The PDK used here is ASAP7 with modified .lib files: the timing, capacitance and power values were changed, while the .lef, .gds and wire RC files are unchanged. All results below are for the modified .lib, and differ from what the original PDK gives.

<file path="src/rtl/blackjack_pkg.sv">
// blackjack_pkg: shared card constants, dealer state type and card index to value mapping.
package blackjack_pkg;
  localparam logic [3:0] CARD_ACE_VAL = 4'd11;
  localparam logic [5:0] DECK_SIZE = 6'd52;
  localparam logic [7:0] LFSR_TAPS = 8'hB8;
  typedef enum logic [2:0] {IDLE, PICK, PROBE, WAIT_DROP, SHUFFLE} dealer_state_t;
  function automatic logic [3:0] card_value(input logic [5:0] idx);
    return (idx >> 2) == 6'd0 ? CARD_ACE_VAL : (idx >> 2) >= 6'd10 ? 4'd10 : 4'((idx >> 2) + 6'd1);
  endfunction
endpackage

</file>
<file path="src/rtl/card_dealer_if.sv">
// card_dealer_if: player/dealer four-phase card handshake plus shoe status.
interface card_dealer_if;
  logic request;
  logic shuffle;
  logic ready;
  logic reshuffled;
  logic [3:0] cval;
  logic [5:0] cards_left;
  modport master (output request, shuffle, input ready, cval, cards_left, reshuffled);
  modport slave (input request, shuffle, output ready, cval, cards_left, reshuffled);
endinterface

</file>
<file path="src/rtl/dealer_lfsr.sv">
// dealer_lfsr: free-running 8-bit Galois LFSR used to pick candidate cards.
module dealer_lfsr import blackjack_pkg::*; #(
  parameter logic [7:0] SEED = 8'h5A
) (
  input  logic       clk,
  input  logic       rst,
  output logic [7:0] o_state
);
  logic [7:0] r_lfsr;
  always_ff @(posedge clk or negedge rst)
    if (!rst) r_lfsr <= SEED;
    else r_lfsr <= (r_lfsr >> 1) ^ (r_lfsr[0] ? LFSR_TAPS : 8'h00);
  assign o_state = r_lfsr;
endmodule

</file>
<file path="src/rtl/card_dealer.sv">
// card_dealer: 52-card shoe dealer answering the player's request/ready handshake.
// Define CARD_DEALER_INFINITE_EN for an infinite shoe (no dealt mask, no depletion).
module card_dealer import blackjack_pkg::*; #(
  parameter logic [7:0] SEED = 8'h5A
) (
  input logic        clk,
  input logic        rst,
  card_dealer_if.slave io_bus
);
  logic [7:0] w_lfsr;
  logic [5:0] w_cand;
  logic w_hit;
  logic w_empty;
  logic w_unused;
  dealer_state_t r_state;
  logic [5:0] r_idx;
  logic r_ready;
  logic r_reshuffled;
  logic [3:0] r_cval;
  dealer_lfsr #(.SEED(SEED)) u_lfsr (.clk(clk), .rst(rst), .o_state(w_lfsr));
  assign w_cand = w_lfsr[5:0] >= DECK_SIZE ? w_lfsr[5:0] - DECK_SIZE : w_lfsr[5:0];
  assign w_unused = ^w_lfsr[7:6];
`ifdef CARD_DEALER_INFINITE_EN
  assign w_hit = 1'b1;
  assign w_empty = 1'b0;
  assign io_bus.cards_left = DECK_SIZE;
`else
  logic [DECK_SIZE-1:0] r_mask;
  logic [5:0] r_cards_left;
  assign w_hit = !r_mask[r_idx];
  assign w_empty = r_cards_left == 6'd0;
  assign io_bus.cards_left = r_cards_left;
  always_ff @(posedge clk or negedge rst)
    if (!rst) begin
      r_mask <= '0;
      r_cards_left <= DECK_SIZE;
    end else if (r_state == SHUFFLE) begin
      r_mask <= '0;
      r_cards_left <= DECK_SIZE;
    end else if (r_state == PROBE && w_hit) begin
      r_mask[r_idx] <= 1'b1;
      r_cards_left <= r_cards_left - 6'd1;
    end
`endif
  always_ff @(posedge clk or negedge rst)
    if (!rst) begin
      r_state <= IDLE;
      r_idx <= '0;
      r_ready <= 1'b0;
      r_cval <= '0;
      r_reshuffled <= 1'b0;
    end else begin
      r_reshuffled <= 1'b0;
      case (r_state)
        IDLE: r_state <= io_bus.shuffle ? SHUFFLE : !io_bus.request ? IDLE : w_empty ? SHUFFLE : PICK;
        PICK: begin
          r_idx <= w_cand;
          r_state <= PROBE;
        end
        PROBE:
          if (w_hit) begin
            r_cval <= card_value(r_idx);
            r_ready <= 1'b1;
            r_state <= WAIT_DROP;
          end else r_idx <= r_idx == DECK_SIZE - 6'd1 ? 6'd0 : r_idx + 6'd1;
        WAIT_DROP:
          if (!io_bus.request) begin
            r_ready <= 1'b0;
            r_state <= IDLE;
          end
        SHUFFLE: begin
          r_reshuffled <= 1'b1;
          r_state <= IDLE;
        end
        default: r_state <= IDLE;
      endcase
    end
  assign io_bus.ready = r_ready;
  assign io_bus.cval = r_cval;
  assign io_bus.reshuffled = r_reshuffled;
endmodule

</file>
<file path="src/flat_wrapper.sv">
// flat-port wrapper written by rule: the top's interface ports become plain ports
module card_dealer_flat import blackjack_pkg::*;
#(
  parameter logic [7:0] SEED = 8'h5A
)
  (clk, rst, io_bus_request, io_bus_shuffle, io_bus_ready, io_bus_cval, io_bus_cards_left, io_bus_reshuffled);
  card_dealer_if io_bus_i ();
  input logic clk;
  input logic rst;
  input wire logic [$bits(io_bus_i.request)-1:0] io_bus_request;
  input wire logic [$bits(io_bus_i.shuffle)-1:0] io_bus_shuffle;
  output wire logic [$bits(io_bus_i.ready)-1:0] io_bus_ready;
  output wire logic [$bits(io_bus_i.cval)-1:0] io_bus_cval;
  output wire logic [$bits(io_bus_i.cards_left)-1:0] io_bus_cards_left;
  output wire logic [$bits(io_bus_i.reshuffled)-1:0] io_bus_reshuffled;
  assign io_bus_i.request = io_bus_request;
  assign io_bus_i.shuffle = io_bus_shuffle;
  assign io_bus_ready = io_bus_i.ready;
  assign io_bus_cval = io_bus_i.cval;
  assign io_bus_cards_left = io_bus_i.cards_left;
  assign io_bus_reshuffled = io_bus_i.reshuffled;
  card_dealer #(.SEED(SEED)) u_core (.clk(clk), .rst(rst), .io_bus(io_bus_i));
endmodule
</file>
<file path="config.mk">
export PLATFORM = asap7
export DESIGN_NAME = card_dealer_flat
export DESIGN_NICKNAME = d
export VERILOG_FILES = /design/src/rtl/blackjack_pkg.sv /design/src/rtl/card_dealer_if.sv /design/src/rtl/dealer_lfsr.sv /design/src/rtl/card_dealer.sv /design/src/flat_wrapper.sv
export SDC_FILE = /design/constraint.sdc
export NUM_CORES = 1
export LEC_CHECK = 0
export BC_NLDM_LIB_FILES = /design/modified/asap7sc7p5t_AO_RVT_FF_nldm_211120.lib /design/modified/asap7sc7p5t_INVBUF_RVT_FF_nldm_220122.lib /design/modified/asap7sc7p5t_OA_RVT_FF_nldm_211120.lib /design/modified/asap7sc7p5t_SIMPLE_RVT_FF_nldm_211120.lib /design/modified/asap7sc7p5t_SEQ_RVT_FF_nldm_220123.lib
export BUFFER_PORTS_ARGS = -buffer_cell BUFx2_ASAP7_75t_R
export CAP_MARGIN = 20
export CELL_PAD_IN_SITES_DETAIL_PLACEMENT = 1
export CELL_PAD_IN_SITES_GLOBAL_PLACEMENT = 2
export CORE_ASPECT_RATIO = 1.25
export CORE_MARGIN = 2.5
export CORE_UTILIZATION = 47
export CORNER = BC
export CTS_CLUSTER_SIZE = 10
export DETAILED_ROUTE_END_ITERATION = 6
export GPL_ROUTABILITY_DRIVEN = 0
export PLACE_DENSITY_LB_ADDON = 0.12
export SYNTH_ARGS = -nofsm -noshare
export SYNTH_HDL_FRONTEND = slang
export SYNTH_SLANG_ARGS = --single-unit
</file>
<file path="constraint.sdc">
# times in ps, capacitances in fF
create_clock -name clk -period 300 [get_ports clk]
set_input_delay 30 -clock clk [delete_from_list [all_inputs] [get_ports clk]]
set_output_delay 30 -clock clk [all_outputs]
set_load 1 [all_outputs]
</file>
<file path="asap7_excerpts/config.mk">
# Excerpt of asap7/config.mk
# The design's config.mk overrides what is set with ?=.
export DONT_USE_CELLS          = *x1p*_ASAP7* *xp*_ASAP7*
export DONT_USE_CELLS          += SDF* ICG*
export IO_PLACER_H             ?= M4
export IO_PLACER_V             ?= M5
export MIN_ROUTING_LAYER       ?= M2
export MIN_CLK_ROUTING_LAYER   ?= M4
export MAX_ROUTING_LAYER       ?= M7
</file>
<file path="asap7_excerpts/tech.lef">
# Excerpt of asap7/lef/asap7_tech_1x_201209.lef
LAYER M1
  TYPE ROUTING ;
  DIRECTION VERTICAL ;
  PITCH 0.036 ;
  WIDTH 0.018 ;
END M1
LAYER M2
  TYPE ROUTING ;
  DIRECTION HORIZONTAL ;
  WIDTH 0.018 ;
  PITCH 0.045 0.036 ;
END M2
LAYER M3
  TYPE ROUTING ;
  DIRECTION VERTICAL ;
  PITCH 0.036 ;
  WIDTH 0.018 ;
END M3
LAYER M4
  TYPE ROUTING ;
  DIRECTION HORIZONTAL ;
  PITCH 0.048 ;
  WIDTH 0.024 ;
END M4
LAYER M5
  TYPE ROUTING ;
  DIRECTION VERTICAL ;
  PITCH 0.048 ;
  WIDTH 0.024 ;
END M5
LAYER M6
  TYPE ROUTING ;
  DIRECTION HORIZONTAL ;
  PITCH 0.064 ;
  WIDTH 0.032 ;
END M6
LAYER M7
  TYPE ROUTING ;
  DIRECTION VERTICAL ;
  PITCH 0.064 ;
  WIDTH 0.032 ;
  TYPE ROUTING ;
  DIRECTION VERTICAL ;
END M7
# Excerpt of asap7/lef/asap7sc7p5t_28_R_1x_220121a.lef
SITE asap7sc7p5t
  CLASS CORE ;
  SIZE 0.054 BY 0.270 ;
END asap7sc7p5t
</file>
<file path="asap7_excerpts/setRC.tcl">
# Excerpt of asap7/setRC.tcl
# Resistance in kohm and capacitance in fF, per um of wire. Final timing uses extracted values instead.
set_layer_rc -layer M2 -resistance 4.62311E-02 -capacitance 1.84542E-01
set_layer_rc -layer M3 -resistance 3.63251E-02 -capacitance 1.53955E-01
set_layer_rc -layer M4 -resistance 2.03083E-02 -capacitance 1.89434E-01
set_layer_rc -layer M5 -resistance 1.93005E-02 -capacitance 1.71593E-01
set_layer_rc -layer M6 -resistance 1.18619E-02 -capacitance 1.76146E-01
set_layer_rc -layer M7 -resistance 1.25311E-02 -capacitance 1.47030E-01
set_wire_rc -signal -resistance 3.23151E-02 -capacitance 1.73323E-01
set_wire_rc -clock -resistance 5.13971E-02 -capacitance 1.44549E-01
</file>
<file path="asap7_excerpts/modified/cells.lib">
/* modified .lib: these are not the original PDK's values */
/* Excerpt of the modified library that the flow read. Cells: for some kinds of gate, the type with
   the most instances after synthesis of the first run. Some cells of the worst setup path after
   layout of the first run are included. Delay tables are given for some arcs of that path, cut to
   the rows and columns near its slews and loads. Of an arc's conditions, only those that set its
   delay on the path are kept. Further tables are examples, with their first few index points only.
   All files have the units and conditions of the first. Everything else is left out. */
/* /design/modified/asap7sc7p5t_AO_RVT_FF_nldm_211120.lib (modified) */
library (asap7sc7p5t_AO_RVT_FF_nldm_211120) {
  delay_model : table_lookup;
  capacitive_load_unit (1,ff);
  leakage_power_unit : "1pW";
  time_unit : "1ps";
  voltage_unit : "1V";
  nom_voltage : 0.77;
  lu_table_template (delay_template_7x7_x1) {
    variable_1 : input_net_transition;
    variable_2 : total_output_net_capacitance;
  }
  power_lut_template (power_template_7x7_x1) {
    variable_1 : input_transition_time;
    variable_2 : total_output_net_capacitance;
  }
  cell (AO32x1_ASAP7_75t_R) {
    area : 0.11664;
    pin (Y) {
      direction : output;
      function : "(A1 * A2 * A3) + (B1 * B2)";
      timing () {
        related_pin : "B2";
        timing_sense : positive_unate;
        timing_type : combinational;
        when : "(A1 * A2 * !A3 * B1)";
        cell_fall (delay_template_7x7_x1) {
          index_1 ("5, 10, 20");
          index_2 ("0.72, 1.44, 2.88");
          values ( \
            "18.0162, 20.1465, 23.6895", \
            "19.2334, 21.372, 24.9063", \
            "21.934, 24.0551, 27.6068" \
          );
        }
      }
    }
    pin (A1) {
      direction : input;
      capacitance : 0.455865;
    }
    pin (A2) {
      direction : input;
      capacitance : 0.385184;
    }
    pin (A3) {
      direction : input;
      capacitance : 0.424307;
    }
    pin (B1) {
      direction : input;
      capacitance : 0.398445;
    }
    pin (B2) {
      direction : input;
      capacitance : 0.363333;
    }
  }
  cell (AOI21x1_ASAP7_75t_R) {
    area : 0.11664;
    leakage_power () {
      value : 42.8201;
    }
    pin (Y) {
      direction : output;
      function : "(!A1 * !B) + (!A2 * !B)";
      internal_power () {
        related_pin : "B";
        when : "(!A1 * !A2)";
        rise_power (power_template_7x7_x1) {
          index_1 ("5, 10");
          index_2 ("0.36, 0.72");
          values ( \
            "0.305312, 0.309807", \
            "0.300174, 0.302668" \
          );
        }
      }
    }
    pin (A1) {
      direction : input;
      capacitance : 1.01663;
    }
    pin (A2) {
      direction : input;
      capacitance : 0.893611;
    }
    pin (B) {
      direction : input;
      capacitance : 1.01813;
    }
  }
}
/* /design/modified/asap7sc7p5t_INVBUF_RVT_FF_nldm_220122.lib (modified) */
library (asap7sc7p5t_INVBUF_RVT_FF_nldm_211120) {
  lu_table_template (delay_template_7x7_x1) {
    variable_1 : input_net_transition;
    variable_2 : total_output_net_capacitance;
  }
  cell (BUFx2_ASAP7_75t_R) {
    area : 0.0729;
    leakage_power () {
      value : 33.9217;
    }
    pin (Y) {
      direction : output;
      function : "A";
    }
    pin (A) {
      direction : input;
      capacitance : 0.634746;
    }
  }
  cell (BUFx6f_ASAP7_75t_R) {
    area : 0.1458;
    pin (Y) {
      direction : output;
      function : "A";
      timing () {
        related_pin : "A";
        timing_sense : positive_unate;
        timing_type : combinational;
        cell_fall (delay_template_7x7_x1) {
          index_1 ("20, 40, 80");
          index_2 ("23.04, 46.08");
          values ( \
            "15.1302, 20.5986", \
            "17.9242, 23.4117", \
            "21.8953, 27.4029" \
          );
        }
      }
    }
    pin (A) {
      direction : input;
      capacitance : 1.46648;
    }
  }
  cell (INVx1_ASAP7_75t_R) {
    area : 0.04374;
    leakage_power () {
      value : 16.3081;
    }
    pin (Y) {
      direction : output;
      function : "!A";
      timing () {
        related_pin : "A";
        timing_sense : negative_unate;
        timing_type : combinational;
        cell_rise (delay_template_7x7_x1) {
          index_1 ("5, 10, 20");
          index_2 ("0.72, 1.44, 2.88");
          values ( \
            "4.42733, 6.11076, 9.4072", \
            "5.68724, 7.54427, 10.8259", \
            "7.47025, 9.93696, 13.8239" \
          );
        }
      }
    }
    pin (A) {
      direction : input;
      capacitance : 0.594833;
    }
  }
}
/* /design/modified/asap7sc7p5t_OA_RVT_FF_nldm_211120.lib (modified) */
library (asap7sc7p5t_OA_RVT_FF_nldm_211120) {
  lu_table_template (delay_template_7x7_x1) {
    variable_1 : input_net_transition;
    variable_2 : total_output_net_capacitance;
  }
  cell (OA211x2_ASAP7_75t_R) {
    area : 0.11664;
    leakage_power () {
      value : 59.3298;
    }
    pin (Y) {
      direction : output;
      function : "(A1 * B * C) + (A2 * B * C)";
      timing () {
        related_pin : "A1";
        timing_sense : positive_unate;
        timing_type : combinational;
        cell_rise (delay_template_7x7_x1) {
          index_1 ("5, 10");
          index_2 ("1.44, 2.88");
          values ( \
            "12.1962, 14.0134", \
            "13.0906, 14.8475" \
          );
        }
      }
    }
    pin (A1) {
      direction : input;
      capacitance : 0.514108;
    }
    pin (A2) {
      direction : input;
      capacitance : 0.541898;
    }
    pin (B) {
      direction : input;
      capacitance : 0.415166;
    }
    pin (C) {
      direction : input;
      capacitance : 0.424898;
    }
  }
}
/* /design/modified/asap7sc7p5t_SIMPLE_RVT_FF_nldm_211120.lib (modified) */
library (asap7sc7p5t_SIMPLE_RVT_FF_nldm_250407) {
  lu_table_template (delay_template_7x7) {
    variable_1 : input_net_transition;
    variable_2 : total_output_net_capacitance;
  }
  power_lut_template (power_template_7x7) {
    variable_1 : input_transition_time;
    variable_2 : total_output_net_capacitance;
  }
  cell (AND3x1_ASAP7_75t_R) {
    area : 0.08748;
    cell_leakage_power : 43.848;
    leakage_power () {
      value : 43.848;
    }
    pin (Y) {
      direction : output;
      function : "(A * B * C)";
      timing () {
        related_pin : "A";
        timing_sense : positive_unate;
        timing_type : combinational;
        cell_rise (delay_template_7x7) {
          index_1 ("5, 10, 20");
          index_2 ("0.72, 1.44");
          values ( \
            "14.912, 17.3356", \
            "16.1008, 18.5109", \
            "18.4573, 20.8801" \
          );
        }
      }
    }
    pin (A) {
      direction : input;
      capacitance : 0.653322;
    }
    pin (B) {
      direction : input;
      capacitance : 0.612447;
    }
    pin (C) {
      direction : input;
      capacitance : 0.645417;
    }
  }
  cell (NAND2x1_ASAP7_75t_R) {
    area : 0.08748;
    cell_leakage_power : 53.3066;
    leakage_power () {
      value : 53.3066;
    }
    pin (Y) {
      direction : output;
      function : "(!A) + (!B)";
      timing () {
        related_pin : "A";
        timing_sense : negative_unate;
        timing_type : combinational;
        cell_rise (delay_template_7x7) {
          index_1 ("20, 40, 80");
          index_2 ("1.44, 2.88, 5.76");
          values ( \
            "12.0465, 15.3865, 21.6906", \
            "16.0495, 20.4014, 27.4618", \
            "21.8671, 27.5988, 36.8314" \
          );
        }
      }
    }
    pin (A) {
      direction : input;
      capacitance : 1.02503;
    }
    pin (B) {
      direction : input;
      capacitance : 1.02652;
    }
  }
  cell (NOR2x1_ASAP7_75t_R) {
    area : 0.08748;
    cell_leakage_power : 33.9459;
    leakage_power () {
      value : 33.9459;
    }
    pin (Y) {
      direction : output;
      function : "(!A * !B)";
      timing () {
        related_pin : "A";
        timing_sense : negative_unate;
        timing_type : combinational;
        cell_fall (delay_template_7x7) {
          index_1 ("20, 40");
          index_2 ("2.88, 5.76");
          values ( \
            "12.8318, 18.0177", \
            "16.6034, 22.7753" \
          );
        }
      }
    }
    pin (A) {
      direction : input;
      capacitance : 0.936918;
    }
    pin (B) {
      direction : input;
      capacitance : 0.949603;
    }
  }
  cell (OR4x1_ASAP7_75t_R) {
    area : 0.10206;
    cell_leakage_power : 32.0963;
    leakage_power () {
      value : 32.0963;
    }
    pin (Y) {
      direction : output;
      function : "(A) + (B) + (C) + (D)";
      internal_power () {
        related_pin : "D";
        rise_power (power_template_7x7) {
          index_1 ("5, 10");
          index_2 ("0.72, 1.44, 2.88");
          values ( \
            "0.274813, 0.283761, 0.291931", \
            "0.272433, 0.281529, 0.289049" \
          );
        }
      }
    }
    pin (A) {
      direction : input;
      capacitance : 0.578098;
    }
    pin (B) {
      direction : input;
      capacitance : 0.540008;
    }
    pin (C) {
      direction : input;
      capacitance : 0.538854;
    }
    pin (D) {
      direction : input;
      capacitance : 0.55479;
    }
  }
  cell (OR5x1_ASAP7_75t_R) {
    area : 0.11664;
    pin (Y) {
      direction : output;
      function : "(A) + (B) + (C) + (D) + (E)";
      timing () {
        related_pin : "E";
        timing_sense : positive_unate;
        timing_type : combinational;
        cell_fall (delay_template_7x7) {
          index_1 ("5, 10, 20, 40");
          index_2 ("0.72, 1.44, 2.88, 5.76, 11.52, 23.04, 46.08");
          values ( \
            "18.2748, 20.1164, 23.1043, 28.0348, 36.5794, 52.4038, 83.3866", \
            "18.7595, 20.5964, 23.5907, 28.5175, 37.0623, 52.8853, 83.868", \
            "19.603, 21.4414, 24.4315, 29.351, 37.8962, 53.7304, 84.7148", \
            "20.9821, 22.8291, 25.8222, 30.76, 39.3098, 55.1508, 86.1196" \
          );
        }
      }
    }
    pin (A) {
      direction : input;
      capacitance : 0.499259;
    }
    pin (B) {
      direction : input;
      capacitance : 0.459781;
    }
    pin (C) {
      direction : input;
      capacitance : 0.458017;
    }
    pin (D) {
      direction : input;
      capacitance : 0.458374;
    }
    pin (E) {
      direction : input;
      capacitance : 0.494251;
    }
  }
  cell (TIEHIx1_ASAP7_75t_R) {
    area : 0.04374;
    cell_leakage_power : 0.363235;
    leakage_power () {
      value : 0.363235;
    }
    pin (H) {
      direction : output;
      function : "1";
    }
  }
  cell (XOR2x2_ASAP7_75t_R) {
    area : 0.16038;
    cell_leakage_power : 74.1284;
    leakage_power () {
      value : 74.1284;
    }
    pin (Y) {
      direction : output;
      function : "(A * !B) + (!A * B)";
      timing () {
        related_pin : "A";
        timing_sense : non_unate;
        timing_type : combinational;
        cell_rise (delay_template_7x7) {
          index_1 ("5, 10");
          index_2 ("1.44, 2.88, 5.76");
          values ( \
            "16.6643, 18.5294, 21.7042", \
            "17.7229, 19.5909, 22.7651" \
          );
        }
      }
    }
    pin (A) {
      direction : input;
      capacitance : 0.965951;
    }
    pin (B) {
      direction : input;
      capacitance : 1.04929;
    }
  }
}
/* /design/modified/asap7sc7p5t_SEQ_RVT_FF_nldm_220123.lib (modified) */
library (asap7sc7p5t_SEQ_RVT_FF_nldm_220123) {
  lu_table_template (delay_template_7x7) {
    variable_1 : input_net_transition;
    variable_2 : total_output_net_capacitance;
  }
  power_lut_template (passive_power_template_7x1) {
    variable_1 : input_transition_time;
  }
  cell (DFFASRHQNx1_ASAP7_75t_R) {
    area : 0.37908;
    leakage_power () {
      value : 81.9885;
    }
    pin (QN) {
      direction : output;
      function : "IQN";
      timing () {
        related_pin : "CLK";
        timing_sense : non_unate;
        timing_type : rising_edge;
        cell_fall (delay_template_7x7) {
          index_1 ("10, 20");
          index_2 ("5.76, 11.52, 23.04");
          values ( \
            "45.1814, 57.2989, 78.9118", \
            "47.3694, 59.4848, 81.0935" \
          );
        }
      }
    }
    pin (CLK) {
      direction : input;
      capacitance : 0.503152;
      internal_power () {
        when : "(!D * !RESETN * !SETN * !QN)";
        rise_power (passive_power_template_7x1) {
          index_1 ("5, 10");
          values ( \
            "0.22746, 0.224169" \
          );
        }
      }
    }
    pin (D) {
      direction : input;
      capacitance : 0.623429;
    }
    pin (RESETN) {
      direction : input;
      capacitance : 0.802909;
    }
    pin (SETN) {
      direction : input;
      capacitance : 1.16446;
    }
    ff (IQN,IQNN) {
      clear : "!SETN";
      clocked_on : "CLK";
      next_state : "!D";
      preset : "!RESETN";
    }
  }
}
</file>
(results with the modified .lib)
The excerpt's cells in the synthesized netlist of the first run
{ "synth_cell_usage": {"columns": ["lib_cell", "count", "area_um2"], "rows": [
  ["DFFASRHQNx1", 81, 30.705],
  ["AOI21x1", 54, 6.299],
  ["OR4x1", 46, 4.695],
  ["NAND2x1", 46, 4.024],
  ["INVx1", 46, 2.012],
  ["BUFx2", 34, 2.479],
  ["OA211x2", 24, 2.799],
  ["AND3x1", 13, 1.137],
  ["OR5x1", 12, 1.400],
  ["NOR2x1", 9, 0.787],
  ["XOR2x2", 4, 0.642],
  ["BUFx6f", 4, 0.583],
  ["AO32x1", 2, 0.233],
  ["TIEHIx1", 1, 0.044],
  ["other types (24)", 110, 11.824],
  ["total", 486, 69.663]
]} }

Slew, load and delay along the final worst setup path of the first run
Loads are pin plus wire capacitance. Wire resistance can move a delay away from a plain table lookup.
{ "layout_path_start": {"path_type": "reg-to-reg", "launch_clk_at_ps": 27.1} }
{ "layout_path_arcs": {"columns": ["lib_cell", "arc", "edges", "input_wire_delay_ps", "in_slew_ps", "fanout", "load_fF", "cell_delay_ps"], "rows": [
  ["DFFASRHQNx1", "CLK->QN", "rise->fall", 0.0, 12.8, 17, 14.11, 62.1],
  ["NAND2x1", "A->Y", "fall->rise", 1.5, 65.2, 5, 4.31, 29.0],
  ["NOR2x1", "A->Y", "rise->fall", 0.2, 35.4, 4, 2.92, 15.7],
  ["AO32x1", "B2->Y", "fall->fall", 0.1, 18.7, 1, 1.06, 22.5],
  ["OR5x1", "E->Y", "fall->fall", 0.1, 8.9, 27, 18.13, 43.7],
  ["BUFx6f", "A->Y", "fall->fall", 3.8, 61.8, 34, 24.51, 16.1],
  ["OR5x1", "E->Y", "fall->fall", 11.3, 38.1, 1, 1.18, 22.0],
  ["AOI21x1", "A2->Y", "fall->rise", 0.1, 8.9, 1, 0.79, 7.5]
]} }
{ "layout_capture": {"t_arrival_ps": 263.0, "required_time_ps": 316.3, "slack_ps": 53.2} }

(results with the modified .lib)
==> results.py, run 1 <==
metrics = {
    "run_status": {
        "status": "finished, final reports clean",
    },
    "global_route": {
        "grt_pass1_vias": 4682,
        "grt_pass1_wl_mm": 2.49,
        "grtUsageTotal_pct": 6.53,
        "grt-ovfl-total": 0,
        "grt_max_degree": 38,
    },
    "timing": {
        "final-setup-viol-count": 0,
        "report.final.slew_viol_count": 0,
        "tns_ps": 0,
        "fin_crit_sh_pct": 82.3,
        "hold_violations": 0,
        "whs_ps": 3.19,
        "clock.fmax_mhz": 4050,
        "worstMarginPinSlew_ps": 137,
        "rsz0062_at_grt": "false",
        "relSlewSlack_pct": 57.3,
        "post-route-min-period_ps": 247,
        "skew_ps": 3.38,
    },
    "logic_synthesis": {
        "yosysTopAreaCell": "DFFASRHQNx1",
        "ys_seq_area_share_pct": 44.1,
        "ys_async_sr_fraction_pct": 100,
        "yosysMostFrequentCell": "DFFASRHQNx1",
        "synth.top_cell.area_share_pct": 44.1,
        "avgSynthCellArea_sq_um": 0.143,
        "synth_area_sq_um": 69.7,
        "synthCells": 486,
        "yosysUniqueCellTypes": 38,
        "synth_commonest_cells": "81 x DFFASRHQNx1, 54 x AOI21x1, 46 x INVx1, 46 x NAND2x1, 46 x OR4x1",
        "synth_warnings": 1,
        "ys_ff_latch": 81,
        "ys_top_cells_by_area": "DFFASRHQNx1 44%, AOI21x1 9.0%, OR4x1 6.7%, NAND2x1 5.8%, OA211x2 4.0%",
        "synthFlopType": "DFFASRHQNx1",
    },
    "critical_path": {
        "startpoint_type": "register",
        "worstPathRequired_ps": 316,
        "crit_type": "reg -> reg",
        "crit_arrival_ps": 263,
        "path_max_fanout": 34,
        "end_kind": "register",
    },
    "die": {
        "core_sq_um": 143,
        "die_w_microns": 15.9,
        "initial_utilization_pct": 48.8,
        "ioPinCount": 16,
        "dieArea_sq_um": 296,
        "fp-row-count": 49,
        "die_y_microns": 18.6,
    },
    "cts": {
        "post-cts-setup-buffers": 0,
        "numCtsBuffers": 9,
        "clock_latency_ps": 29,
        "cts_tree": "done",
        "clock_tree.root_cell": "BUFx4",
        "clk_pin_slew_ps": 13,
        "ctsResizeCount": 0,
        "cts_buffer_depth": 2,
        "ctsHoldBuffers": 0,
        "htree_levels": 3,
        "cts.sinks": 81,
    },
    "detailed_routing": {
        "wire_per_inst_microns": 2.38,
        "drt_iter0_drc": 171,
        "routed_wl_mm": 1.58,
        "drt_pass1_iterations": 4,
        "drc": 0,
        "num_vias": 4946,
        "vias_per_cell": 7.44,
        "drtAntennaViolNets": 0,
    },
    "power_and_ir_drop": {
        "peakVddDrop_mv": 6.39,
        "total_power_mw": 1.28,
        "p_leak_nw": 18.8,
        "powerDensity_nw_per_um2": 16600,
    },
    "flow_run": {
        "drv_cap": 0,
    },
    "cells_and_area": {
        "fillers": 994,
        "seq_area_sq_um": 30.7,
        "area_growth_pct": 10.8,
        "postLayoutCoreUtil_pct": 54.0,
        "n_antenna_cell": 0,
        "drive_gt1_share_pct": 21.2,
        "multiInputGateArea_sq_um": 33.2,
        "fin_nets": 566,
        "fin_area_sq_um": 77.2,
    },
    "placement": {
        "dpl_cell_area_sq_um": 74.7,
        "io_buffers": 15,
        "hpwl_mm": 1.12,
    },
    "hold_path": {
        "hold_class": "in -> async",
    },
}
## logic make-up after synthesis
group           synth area share, %
compound gates                 22.1
xor+xnor                      0.921
buf+inv                        8.20
flops                          44.1
other cells                  0.0628
simple gates                   24.6
## area by class of cell
cell class | instances | area share [%]
clock inverter | 3 | 0.642
tie | 81 | 4.59
multi-input combinational | 314 | 43.0
sequential | 81 | 39.8
clock buffer | 13 | 2.59
timing repair buffer | 26 | 2.81
inverter | 49 | 2.87
tap | 98 | 3.70
## layout by cell type (no fill, tap or decap), drive strengths merged, types with 2 or more instances in the layout
| master | synthesis | routed |
|---|---|---|
| DFFASRHQN | 81 | 81 |
| TIEHI | 1 | 81 |
| AOI21 | 54 | 54 |
| INV | 49 | 51 |
| OR4 | 46 | 46 |
| NAND2 | 46 | 46 |
| BUF | 41 | 39 |
| OA211 | 24 | 24 |
| OR3 | 22 | 22 |
| OA21 | 17 | 17 |
| AND3 | 13 | 13 |
| AO21 | 12 | 12 |
| OR5 | 12 | 12 |
| OR2 | 11 | 11 |
| AND2 | 11 | 11 |
| NOR2 | 9 | 9 |
| OAI21 | 7 | 7 |
| OAI22 | 4 | 4 |
| XOR2 | 4 | 4 |
| OA33 | 3 | 3 |
| AND4 | 3 | 3 |
| AOI22 | 2 | 2 |
| AOI211 | 2 | 2 |
| AO32 | 2 | 2 |
| AO33 | 2 | 2 |
| NOR3 | 2 | 2 |
| AND5 | 2 | 2 |
## metrics by stage
step | setup slack [ps] | cells
after global routing | 45.1 | 665
after global placement | 72.3 | 649
after floorplan | 116 | 566
final | 53.2 | 665
after CTS | 65.9 | 665
after detailed placement | 68.9 | 649
## registers in the layout, indices dropped and copies added (netlist names)
| name | count |
|---|---|
| u_core.r_mask | 52 |
| u_core.u_lfsr.o_state | 8 |
| u_core.io_bus.cards_left | 6 |
| u_core.r_idx | 6 |
| u_core.io_bus.cval | 4 |
| u_core.r_state | 3 |
| u_core.io_bus.ready | 1 |
| u_core.io_bus.reshuffled | 1 |
## per-layer routing
| layer | track usage, % | routed length [microns] | vias up |
|---|---|---|---|
| M1 | - | - | 1806 |
| M2 | 13.9 | 568 | 2895 |
| M3 | 14.4 | 870 | 230 |
| M4 | 1.93 | 128 | 15 |
| M5 | 1.18 | 16 | 0 |
| M6 | 0 | 0 | 0 |
| M7 | 0 | 0 | - |
## power by group
group	total [mW]	switching, mW	leakage, nW	internal (mW)
Combinational	0.722	0.502	14.4	0.220
Clock	0.298	0.154	0.795	0.144
Sequential	0.261	0.0451	3.60	0.216
Total	1.28	0.701	18.8	0.580
## worst max-delay path, stage by stage (launching register included)
cell and delay (ps):
DFFASRHQNx1 62, NAND2x1 29, NOR2x1 16, AO32x1 23
OR5x1 44, BUFx6f 16, OR5x1 22, AOI21x1 7
## worst paths after layout
| check | startpoint | to | slack, ps | depth (start not counted) |
|---|---|---|---|---|
| max in group asynchronous | rst | u_core.io_bus.cards_left[4] | 234 | 2 |
| setup / recovery | u_core.r_idx[2] | u_core.r_mask[49] | 53 | 7 |
| hold / removal | rst | u_core.r_mask[10] | 3 | 1 |
| hold reg to reg | u_core.u_lfsr.o_state[7] | u_core.u_lfsr.o_state[6] | 26 | 1 |
| min in group clk | io_bus_request | u_core.r_state[0] | 14 | 2 |
| setup reg to reg | u_core.r_idx[2] | u_core.r_mask[49] | 53 | 7 |
Power figures use the tool's default switching activity.
==> run 2: changes to the inputs <==
- CORE_UTILIZATION: 47 -> 43
- clock period: 300 -> 230 ps (I/O delays scaled with it)
(results with the modified .lib)
==> run 2 against run 1 <==
Compared with the run above: clock skew is 0.074 ps lower; utilization is 4.0 points lower; combinational power is 37% higher; final area up 1.2%; clock power rose by 40%; non-clock buffer count increased by 8; critical path depth rose by 1.
==> results.py, run 2 (synthesized netlist as in run 1, its figures left out) <==
metrics = {
    "run_status": {
        "status": "finished, final reports clean",
    },
    "cts": {
        "cts_tree": "done",
        "clk_pin_slew_ps": 13,
        "numCtsBuffers": 9,
        "htree_levels": 3,
        "post-cts-setup-buffers": 0,
        "clock_latency_ps": 30,
        "cts_buffer_depth": 2,
        "cts.sinks": 81,
        "clock_tree.root_cell": "BUFx4",
        "ctsResizeCount": 0,
        "ctsHoldBuffers": 0,
    },
    "critical_path": {
        "r2r_slack_ps": 21,
        "path_depth": 8,
        "crit_chain": "INVx4 -> AND2x2 -> AO33x2 -> OA21x2 -> OR5x1 -> BUFx3 -> OA211x2 -> AOI22x1",
        "timing.rr.start": "u_core.r_idx[3]",
        "worstPathRequired_ps": 247,
        "worstReg2RegEnd": "u_core.r_idx[4]",
        "crit_family": "compound AO/OA/AOI/OAI gates",
        "cp_slowest_stage_delay_ps": 51,
        "crit_arrival_ps": 227,
        "path_max_fanout": 37,
        "startpoint_type": "register",
        "path_buf_inv": 2,
        "cp_slowest_cell": "DFFASRHQNx1",
        "rr_worst_depth": 8,
        "end_kind": "register",
        "crit_start": "u_core.r_idx[3]",
        "crit_type": "reg -> reg",
        "cp-endpoint": "u_core.r_idx[4]",
    },
    "cells_and_area": {
        "fillers": 1033,
        "seq_area_sq_um": 30.7,
        "regMostFlops": "u_core.r_mask",
        "n_antenna_cell": 0,
        "largest_reg_flops": 52,
        "multiInputGateArea_sq_um": 33.2,
        "postLayoutCoreUtil_pct": 50.0,
        "fin_nets": 574,
        "fin_area_sq_um": 78.1,
        "layout_common_cells": "81 x DFFASRHQNx1, 81 x TIEHIx1, 54 x AOI21x1",
        "area_growth_pct": 12.1,
        "drive_gt1_share_pct": 22.3,
        "finalNonFillerCells": 677,
    },
    "detailed_routing": {
        "vias_per_cell": 7.44,
        "wire_per_inst_microns": 2.43,
        "routed_wl_mm": 1.65,
        "drt_pass1_iterations": 4,
        "drc": 0,
        "num_vias": 5037,
        "drt_iter0_drc": 225,
        "drtAntennaViolNets": 0,
    },
    "die": {
        "dieArea_sq_um": 315,
        "core_sq_um": 156,
        "die_y_microns": 19.2,
        "die_w_microns": 16.4,
        "ioPinCount": 16,
        "initial_utilization_pct": 44.6,
        "fp-row-count": 51,
    },
    "placement": {
        "dpl_cell_area_sq_um": 75.6,
        "placed_cells": 661,
        "pre_cts_ws_ps": 27.9,
        "hpwl_mm": 1.18,
        "io_buffers": 15,
    },
    "timing": {
        "clock.fmax_mhz": 4780,
        "hold_violations": 0,
        "fin_ws_ps": 20.6,
        "final-setup-viol-count": 0,
        "worstMarginPinSlew_ps": 167,
        "skew_ps": 3.31,
        "whs_ps": 0.996,
        "fin_crit_sh_pct": 91.0,
        "post-route-min-period_ps": 209,
        "report.final.slew_viol_count": 0,
        "tns_ps": 0,
        "rsz0062_at_grt": "false",
        "relSlewSlack_pct": 47.8,
    },
    "hold_path": {
        "hold_class": "in -> async",
    },
    "global_route": {
        "grt_pass1_wl_mm": 2.59,
        "grt-ovfl-total": 0,
        "grt_pass1_vias": 4681,
        "grtUsageTotal_pct": 6.47,
        "grt_max_degree": 52,
    },
    "power_and_ir_drop": {
        "peakVddDrop_mv": 5.49,
        "total_power_mw": 1.75,
        "p_leak_nw": 19.3,
        "powerDensity_nw_per_um2": 22400,
    },
    "flow_run": {
        "drv_cap": 0,
    },
}
==> run 2: changes by cell type in the layout (fill, tap and decap cells not counted) <==
cell	before	now
INVx4	3	4
BUFx8	1	0
BUFx6f	2	3
CKINVDCx5p33	1	0
BUFx3	9	16
BUFx24	1	2
==> run 2: area by class of cell <==
| type | instances | share of cell area [%] |
|---|---|---|
| Tie cell | 81 | 4.54 |
| Tap cell | 102 | 3.81 |
| Inverter | 49 | 2.84 |
| Multi-Input combinational cell | 314 | 42.5 |
| Clock buffer | 13 | 2.89 |
| Sequential cell | 81 | 39.3 |
| Timing Repair Buffer | 34 | 3.75 |
| Clock inverter | 3 | 0.336 |
==> run 2: how the worst min path moves through the flow <==
stage	endpoint	slack, ps	depth (start not counted)
4_1_cts	u_core.r_mask[33]	6	1
5_1_grt	u_core.r_mask[33]	1	1
3_3_place_gp	u_core.u_lfsr.o_state[6]	25	1
6_report	u_core.r_mask[33]	1	1
2_1_floorplan	u_core.io_bus.cards_left[2]	3	0
3_5_place_dp	u_core.u_lfsr.o_state[6]	25	1
==> run 2: metal layers <==
| metal | wire [microns] | track usage, % |
|---|---|---|
| M7 | 0 | 0 |
| M6 | 0 | 0 |
| M5 | 25 | 1.34 |
| M4 | 110 | 1.75 |
| M3 | 870 | 13.8 |
| M2 | 640 | 14.3 |
==> run 2: report_power, final <==
part           internal, mW  switching [mW]  total [mW]
logic                 0.309           0.681       0.990
registers             0.282          0.0563       0.339
clock network         0.216           0.202       0.418
total                 0.808           0.939        1.75
